==> src/rtl/card_pkg.sv <==
// Shared card types and constants for the blackjack hand stack.
// Provides card_value() for the optional hand sum (CARD_STACK_SUM_EN).
package card_pkg;

    localparam int CARD_W      = 8;
    localparam int STACK_DEPTH = 11;

    typedef logic [CARD_W-1:0] card_t;

    // Blackjack value of a card code: rank nibble, face ranks clamped to 10, ace counts 1.
    function automatic logic [3:0] card_value(input card_t c);
        return (c[3:0] > 4'd10) ? 4'd10 : c[3:0];
    endfunction

endpackage

==> src/rtl/edge_detect.sv <==
// Rising-edge pulse generator; pulse is high for the cycle where sig rises.
// The delayed copy clears on reset, so a level already high at release counts as an edge.
module edge_detect (
    input  logic clk,
    input  logic rst_n,
    input  logic sig,
    output logic pulse
);

    logic sig_q;

    always_ff @(posedge clk or negedge rst_n) begin
        if (!rst_n) sig_q <= 1'b0;
        else        sig_q <= sig;
    end

    assign pulse = sig & ~sig_q;

endmodule

==> src/rtl/card_stack.sv <==
// Ordered store of up to 11 card codes for one blackjack hand, pushed on rising save.
// Optional running hand_sum output enabled by defining CARD_STACK_SUM_EN.
module card_stack
    import card_pkg::*;
#(
    parameter int DEPTH = STACK_DEPTH,
    parameter int WIDTH = CARD_W
) (
    input  logic             clk_i,
    input  logic             rst_i,
    input  logic             save,
    input  logic [WIDTH-1:0] data_in,
    output logic [WIDTH-1:0] data_out_0,
    output logic [WIDTH-1:0] data_out_1,
    output logic [WIDTH-1:0] data_out_2,
    output logic [WIDTH-1:0] data_out_3,
    output logic [WIDTH-1:0] data_out_4,
    output logic [WIDTH-1:0] data_out_5,
    output logic [WIDTH-1:0] data_out_6,
    output logic [WIDTH-1:0] data_out_7,
    output logic [WIDTH-1:0] data_out_8,
    output logic [WIDTH-1:0] data_out_9,
    output logic [WIDTH-1:0] data_out_10,
`ifdef CARD_STACK_SUM_EN
    output logic [7:0]       hand_sum,
`endif
    output logic [3:0]       count,
    output logic             full
);

    localparam int CNT_W = $clog2(DEPTH + 1);

    logic                        push;
    logic                        wr_en;
    logic [CNT_W-1:0]            cnt;
    logic [DEPTH-1:0][WIDTH-1:0] slot;

    edge_detect u_save_edge (
        .clk   (clk_i),
        .rst_n (rst_i),
        .sig   (save),
        .pulse (push)
    );

    // Pushes into a full stack are silently dropped.
    assign wr_en = push && (cnt != CNT_W'(DEPTH));

    always_ff @(posedge clk_i or negedge rst_i) begin
        if (!rst_i)     cnt <= '0;
        else if (wr_en) cnt <= cnt + 1'b1;
    end

    // Each slot captures only when it is the next free one, so written slots never change.
    for (genvar k = 0; k < DEPTH; k++) begin : g_slot
        always_ff @(posedge clk_i or negedge rst_i) begin
            if (!rst_i)                          slot[k] <= '0;
            else if (wr_en && cnt == CNT_W'(k))  slot[k] <= data_in;
        end
    end

`ifdef CARD_STACK_SUM_EN
    logic [7:0] sum_q;

    always_ff @(posedge clk_i or negedge rst_i) begin
        if (!rst_i)     sum_q <= '0;
        else if (wr_en) sum_q <= sum_q + 8'(card_value(data_in));
    end

    assign hand_sum = sum_q;
`endif

    assign count       = 4'(cnt);
    assign full        = (cnt == CNT_W'(DEPTH));

    assign data_out_0  = slot[0];
    assign data_out_1  = slot[1];
    assign data_out_2  = slot[2];
    assign data_out_3  = slot[3];
    assign data_out_4  = slot[4];
    assign data_out_5  = slot[5];
    assign data_out_6  = slot[6];
    assign data_out_7  = slot[7];
    assign data_out_8  = slot[8];
    assign data_out_9  = slot[9];
    assign data_out_10 = slot[10];

endmodule

==> config.mk <==
export PLATFORM = ihp-sg13g2
export DESIGN_NAME = card_stack
export DESIGN_NICKNAME = d
export VERILOG_FILES = /design/src/rtl/card_pkg.sv /design/src/rtl/edge_detect.sv /design/src/rtl/card_stack.sv
export SDC_FILE = /design/constraint.sdc
export NUM_CORES = 1
export LEC_CHECK = 0
export BUFFER_PORTS_ARGS = -buffer_cell sg13g2_buf_2
export CAP_MARGIN = 20
export CORE_MARGIN = 20
export CORE_UTILIZATION = 40
export CTS_BUF_LIST = sg13g2_buf_4 sg13g2_buf_8
export DETAILED_ROUTE_END_ITERATION = 8
export PLACE_DENSITY = 0.71
export SYNTH_ARGS = -nofsm -noshare
export SYNTH_HDL_FRONTEND = slang
export SYNTH_SLANG_ARGS = --single-unit
export TNS_END_PERCENT = 50
==> constraint.sdc <==
create_clock -name clk_i -period 1.1 [get_ports clk_i]
set_input_delay 0.055 -clock clk_i [delete_from_list [all_inputs] [get_ports clk_i]]
set_output_delay 0.055 -clock clk_i [all_outputs]
set_load 0.01 [all_outputs]
==> out/metrics.yaml, run 1 <==
run_status:
  outcome: "finished, violations left"
  violations: "max-fanout violations"
clock_tree:
  cts.reportedPaths.clkPinSlew_ns: 0.04
  clk-insertion-delay-late_ns: 0.33
  tritoncts: "built"
  max-clock-path-buffers: 2
  clk_root_buffer_cell: "sg13g2_buf_4"
  numClockSinks: 93
  clock_tree.htree_level_count: 4
  cts_bufs_inserted: 17
setup_path:
  setup.worst_path.end_class: "flop"
  start_kind: "flop"
  timing.reg2reg.setup_slack_ns: 0.05
  crit_slowest_cell: "sg13g2_dfrbpq_1"
  cp_top_family: "simple AND/OR/NAND/NOR gates"
  crit_path_cell_trace: "nand3b_1, buf_1, nor4_2, buf_4, mux2_1"
  cp_num_buf_inv: 2
  cp_slowest_stage_delay_ns: 0.18
  worst-endpoint-required_ns: 1.32
  critPathArrivalTime_ns: 1.27
  worst_path_fanout_max: 8
  worstSetupPathType: "flop to flop"
cells_and_area:
  post_route_cells_drive_above_1_share: 0.3670
  fillers: 859
  final_net_count: 404
  synthToLayoutAreaGrowth_pct: 27.03
  multiInputGateArea_sq_mm: 0.001921
  antennaDiodeCount: 0
  layout.area.seq_sq_mm: 0.004561
pwr:
  total_power_consumption_w: 0.01198
  pwr_dens_mw_per_mm2: 1412
  worst_ir_drop_vdd_mv: 18.26
  leakagePower_nw: 533.3
timing:
  final_max_slew_violation_count: 0
  max_frequency_mhz: 950.4
  final-hold-violation-count: 0
  max-slew-margin-rel: 0.8864
  fin_hold_ws_ns: 0.08601
  final.period_utilization: 0.9566
  timing.final.ws_setup_ns: 0.04777
  worst-slew-pin-transition_ns: 0.2847
  setup-violations-final: 0
  timing.clock.skew_ns: 0.003980
  rsz_0062_raised_after_global_routing: "no"
  fanout_violations: 1
  period_needed_ns: 1.052
routing:
  final_antenna_net_count: 0
  wl_mm: 13.88
  route.detailed.drc: 0
  drt_iter0_drc: 96
  wl_per_cell_um: 34.18
  dr_total_vias: 2261
  first_pass_iters: 4
  avgViaCountPerCell: 5.569
floorplanning:
  pin_count: 104
  floorplan.die.width_um: 169.2
  core_area_sq_mm: 0.01605
  floorplan.initialDensity: 0.4162
  tap-cell-count: 0
  row_count: 33
  fp.dieH_um: 169.2
  die_area_sq_mm: 0.02863
grt:
  number_of_global_route_vias_before_repair: 2618
  grt_start_max_net_pins: 17
  antenna_found_initial: 0
  globalRouteOverflowTotal: 0
  gr-usage-all-layers: 0.06671
  grt_first_pass_wirelength_mm: 20.19
yosys:
  yosys_warnings: 1
  register_bit_total_from_synthesis: 93
  synth_seq_area_share: 0.6822
  synth.distinct_cells: 20
  mappedNetlistArea_sq_mm: 0.006679
  total_nets_after_synthesis: 245
  synthesis.instances: 234
  post_synth_most_frequent_cells: "sg13g2_dfrbpq_1, sg13g2_mux2_1, sg13g2_buf_1"
  synthesis.area_per_instance_sq_um: 28.54
  postSynth.topFlopCell: "sg13g2_dfrbpq_1"
  yosys-top-cells-area: "sg13g2_dfrbpq_1, sg13g2_mux2_1, sg13g2_buf_1, sg13g2_nor4_2, sg13g2_buf_8"
  synth_top_cell_area_share: 0.6822
  synth.most_common_cell: "sg13g2_dfrbpq_1"
  synth_top_area_cell: "sg13g2_dfrbpq_1"
place:
  numPortBuffers: 103
  place.gp.congestion: 0.5245
  post-dp-hpwl_mm: 10.44
  place_ws_ns: 0.02984
run:
  cap_viol_max_count: 0
min_path:
  worstHoldPathType: "primary input to async pin"
## repair_timing
action	in CTS	in global routing
setup endpoints to repair	1	56
endpoints found under the hold margin	36	0
pin swaps	0	1
setup buffers	0	6
gates resized for setup	2	10
hold buffers	9	0
## path summary, 6_finish.rpt
check	from	to	depth (start not counted)
hold reg to reg	data_out_4[5]	data_out_4[5]	1
min in group clk_i	save	u_save_edge.sig_q	2
setup reg to reg	u_save_edge.sig_q	data_out_3[1]	5
max in group asynchronous	rst_i	data_out_5[5]	3
hold / removal	rst_i	data_out_3[1]	2
setup / recovery	u_save_edge.sig_q	data_out_3[1]	5
## per-stage QoR
| step | util | cell area (sq um) | cells | setup TNS [ns] |
|---|---|---|---|---|
| 6_report | 0.5287 | 8484 | 406 | 0 |
| 5_1_grt | 0.5287 | 8484 | 406 | 0 |
| 4_1_cts | 0.5231 | 8393 | 400 | 0 |
| 3_5_place_dp | 0.4841 | 7767 | 359 | 0 |
| 3_3_place_gp | 0.4841 | 7767 | 359 | 0 |
| 2_1_floorplan | - | 6681 | 234 | -0.05111 |
## metal layers
layer	global-route usage	wire (um)
Metal2	0.1569	7106
Metal3	0.1146	6701
Metal4	0	68
Metal5	0	0
## logic make-up after synthesis
kind of cell / Yosys count / share of synthesized area
buffers and inverters: 24 / 0.03178
AOI/OAI and AO/OA: 6 / 0.008150
DFF: 93 / 0.6822
muxes: 88 / 0.2391
and+or+nand+nor: 23 / 0.03885
## area by class of cell
cell class,instances,area share
inverter,4,0.002566
multi-input combinational,117,0.2265
clock buffer,17,0.04619
clock inverter,15,0.009624
sequential,93,0.5376
timing repair buffer,160,0.1775
## cells in the final DEF (no fill, tap or decap), drive strengths merged, types with 3 or more instances in the layout
cell type	instances
dfrbpq	93
inv	19
nor2b	3
mux2	88
nor4	3
dlygate4sd3	9
a21oi	4
nand3	5
buf	168
nor2	3
## state kept, by name, summed over array words and instances, names as in the netlist
register,flops
data_out_1,8
data_out_4,8
data_out_8,8
data_out_2,8
data_out_7,8
data_out_3,8
data_out_9,8
data_out_0,8
data_out_5,8
data_out_10,8
data_out_6,8
u_save_edge.sig_q,1
count,4
## report_power, final
group          internal, W  switching, W
Sequential         0.00664      0.000520
Clock              0.00114      0.000859
Combinational      0.00161       0.00121
Total              0.00939       0.00259
(Power assumes the default switching activity.)
==> run 2: changes to the inputs <==
--- a/config.mk
+++ b/config.mk
@@ -7,11 +7,13 @@
 export LEC_CHECK = 0
 export BUFFER_PORTS_ARGS = -buffer_cell sg13g2_buf_2
 export CAP_MARGIN = 20
+export CELL_PAD_IN_SITES_DETAIL_PLACEMENT = 0
+export CELL_PAD_IN_SITES_GLOBAL_PLACEMENT = 2
 export CORE_MARGIN = 20
-export CORE_UTILIZATION = 40
+export CORE_UTILIZATION = 35
 export CTS_BUF_LIST = sg13g2_buf_4 sg13g2_buf_8
 export DETAILED_ROUTE_END_ITERATION = 8
-export PLACE_DENSITY = 0.71
+export PLACE_DENSITY = 0.82
 export SYNTH_ARGS = -nofsm -noshare
 export SYNTH_HDL_FRONTEND = slang
 export SYNTH_SLANG_ARGS = --single-unit
==> run 2 against run 1 <==
  * The run still ends with max-fanout violations unresolved
  * Worst hold slack worse by 0.015 ns
  * Critical path type unchanged
  * Clock power hardly changed
  * Sequential power hardly changed
  * Clock-buffer cell count stayed put
  * Final cell count is 0.74% lower
==> out/metrics.yaml, run 2 (synthesis results as in run 1) <==
cells_and_area:
  layout.cell_area.non_filler_sq_mm: 0.008471  # -0.15%
  layout.cells.non_filler: 403  # -0.74%
  most-common-layout-cells: "sg13g2_buf_2, sg13g2_dfrbpq_1, sg13g2_mux2_1"
  antennaDiodeCount: 0  # unchanged
  synthToLayoutAreaGrowth_pct: 26.84
  fillers: 1037  # +21%
  post_route_cells_drive_above_1_share: 0.3722  # +0.005213
  final_net_count: 401  # -0.74%
  layout.cells.most_common: "sg13g2_buf_2"
routing:
  avgViaCountPerCell: 5.613  # +0.79%
  dr_total_vias: 2262  # +0.044%
  dr_wl_metal4_um: 18  # -74%
  final_antenna_net_count: 0  # unchanged
  first_pass_iters: 4  # unchanged
  wl_mm: 14.49  # +4.4%
  wl_per_cell_um: 35.95  # +5.2%
  drt_iter0_drc: 60  # -38%
  metal3WireLength_mm: 7.152  # +6.7%
  route.detailed.drc: 0  # unchanged
  metal2_layer_wirelength_in_the_final_routing_mm: 7.317  # +3.0%
setup_path:
  worst_path_fanout_max: 8  # unchanged
  crit_slowest_cell: "sg13g2_dfrbpq_2"
  setup.worst_path.end_class: "flop"
  cp_slowest_stage_delay_ns: 0.21  # +0.03 ns
  critPathArrivalTime_ns: 1.27  # about the same
  worst-endpoint-required_ns: 1.32  # about the same
  worstSetupPathType: "flop to flop"
  start_kind: "flop"
  crit_path_cell_trace: "nand3b_1, buf_2, nor4_2, buf_4, mux2_1"
run:
  cap_viol_max_count: 0  # unchanged
pwr:
  pwr_dens_mw_per_mm2: 1417  # +0.36%
  leakagePower_nw: 669.5  # +26%
  worst_ir_drop_vdd_mv: 12.93  # -29%
timing:
  timing.clock.skew_ns: 0.01096  # +0.006977 ns
  final.period_utilization: 0.9473  # -0.009293
  period_needed_ns: 1.042  # -0.01022 ns
  max-slew-margin-rel: 0.9068  # +0.02036
  rsz_0062_raised_after_global_routing: "yes"
  final-hold-violation-count: 0  # unchanged
  fin_hold_ws_ns: 0.07060  # -0.01541 ns
  fanout_violations: 1  # unchanged
  max_frequency_mhz: 959.7  # +0.98%
  setup-violations-final: 0  # unchanged
  worst-slew-pin-transition_ns: 0.2337  # -0.05105 ns
  final_max_slew_violation_count: 0  # unchanged
  timing.final.ws_setup_ns: 0.05800  # +0.01022 ns
place:
  post-dp-hpwl_mm: 10.94  # +4.8%
  placedInstanceArea_sq_mm: 0.007766  # about the same
  numPortBuffers: 103  # unchanged
  place_ws_ns: -0.008467  # -0.03831 ns
  placed_cells_incl_taps: 356  # -0.84%
  place.gp.congestion: 0.5271  # +0.50%
floorplanning:
  floorplan.die.width_um: 178.1  # +5.3%
  die_area_sq_mm: 0.03173  # +11%
  pin_count: 104  # unchanged
  tap-cell-count: 0  # unchanged
  core_area_sq_mm: 0.01823  # +14%
  fp.dieH_um: 178.1  # +5.3%
  floorplan.initialDensity: 0.3665  # -0.04976
  row_count: 35  # +6.1%
clock_tree:
  max-clock-path-buffers: 2  # unchanged
  numClockSinks: 93  # unchanged
  clk-insertion-delay-late_ns: 0.34  # about the same
  clock_tree.htree_level_count: 4  # unchanged
  cts.reportedPaths.clkPinSlew_ns: 0.04  # about the same
  tritoncts: "built"
  cts_bufs_inserted: 17  # unchanged
  clk_root_buffer_cell: "sg13g2_buf_4"
min_path:
  worstHoldPathType: "primary input to async pin"
grt:
  grt_start_max_net_pins: 17  # unchanged
  gr-usage-all-layers: 0.06293  # -0.003780
  number_of_global_route_vias_before_repair: 2559  # -2.3%
  globalRouteOverflowTotal: 0  # unchanged
  grt_first_pass_wirelength_mm: 20.82  # +3.1%
  antenna_found_initial: 0  # unchanged
run_status:
  outcome: "finished, violations left"
  violations: "max-fanout violations"
[run 2: cell count changes in the layout (fill, tap and decap cells not counted)]
cell             change
sg13g2_and4_1        -1
sg13g2_and4_2        +1
sg13g2_buf_1         -5
sg13g2_buf_2         +2
sg13g2_buf_4         -1
sg13g2_buf_8         +1
sg13g2_dfrbpq_1      +1
sg13g2_dfrbpq_2      -1
sg13g2_nor2_1        +1
sg13g2_nor2_2        -1
[run 2: report_power, final]
part           total, W  switching, W  internal (W)
logic           0.00280       0.00119       0.00161
registers       0.00718      0.000540       0.00664
clock network   0.00202      0.000885       0.00114
total            0.0120       0.00261       0.00939
[run 2: cell type report]
cell class | instances | area [sq um] | share of cell area
flip-flops and latches | 93 | 4560 | 0.5382
clock buffers | 17 | 391.9 | 0.04626
clock inverters | 15 | 81.65 | 0.009638
repair buffers | 157 | 1497 | 0.1767
multi-input cells | 117 | 1920 | 0.2266
inverters | 4 | 21.77 | 0.002570
[run 2: per-stage QoR]
| step | total power (W) | TNS (ns) | util |
|---|---|---|---|
| global placement | 0.009990 | 0 | 0.4261 |
| global route | 0.01256 | -0.003737 | 0.4648 |
| CTS | 0.01211 | 0 | 0.4601 |
| detailed placement | 0.01004 | -0.02000 | 0.4261 |
| finish | 0.01200 | 0 | 0.4648 |
| floorplan | 0.008471 | -0.05111 | - |
[run 2: repair_timing]
action                                  in CTS  in global routing
pin swaps                                    0                  2
hold endpoints to repair                    32                  2
endpoints found under the setup margin       9                 21
gates resized for setup                      3                  4
hold buffers                                 8                  1
setup buffers                                1                  5
[run 2: path summary, 6_finish.rpt]
kind	slack [ns]	depth (start not counted)	startpoint	end
max in group asynchronous	0.73	3	rst_i	u_save_edge.sig_q
max reg2reg	0.06	5	count[1]	data_out_3[1]
min in group clk_i	0.21	2	save	u_save_edge.sig_q
max	0.06	5	count[1]	data_out_3[1]
min reg2reg	0.32	1	data_out_2[7]	data_out_2[7]
min	0.07	2	rst_i	data_out_10[5]
[run 2: critical path, delay by kind of cell (launching register included)]
kind | cells | cell delay, ns
buffers and inverters | 2 | 0.30
flip-flops | 1 | 0.21
multiplexers | 1 | 0.17
AND/OR/NAND/NOR | 2 | 0.25
[run 2: layer usage]
metal | GRT usage | share of wire
Metal4 | 0 | 0.0012
Metal3 | 0.1106 | 0.49
Metal5 | 0 | 0
Metal2 | 0.1446 | 0.51
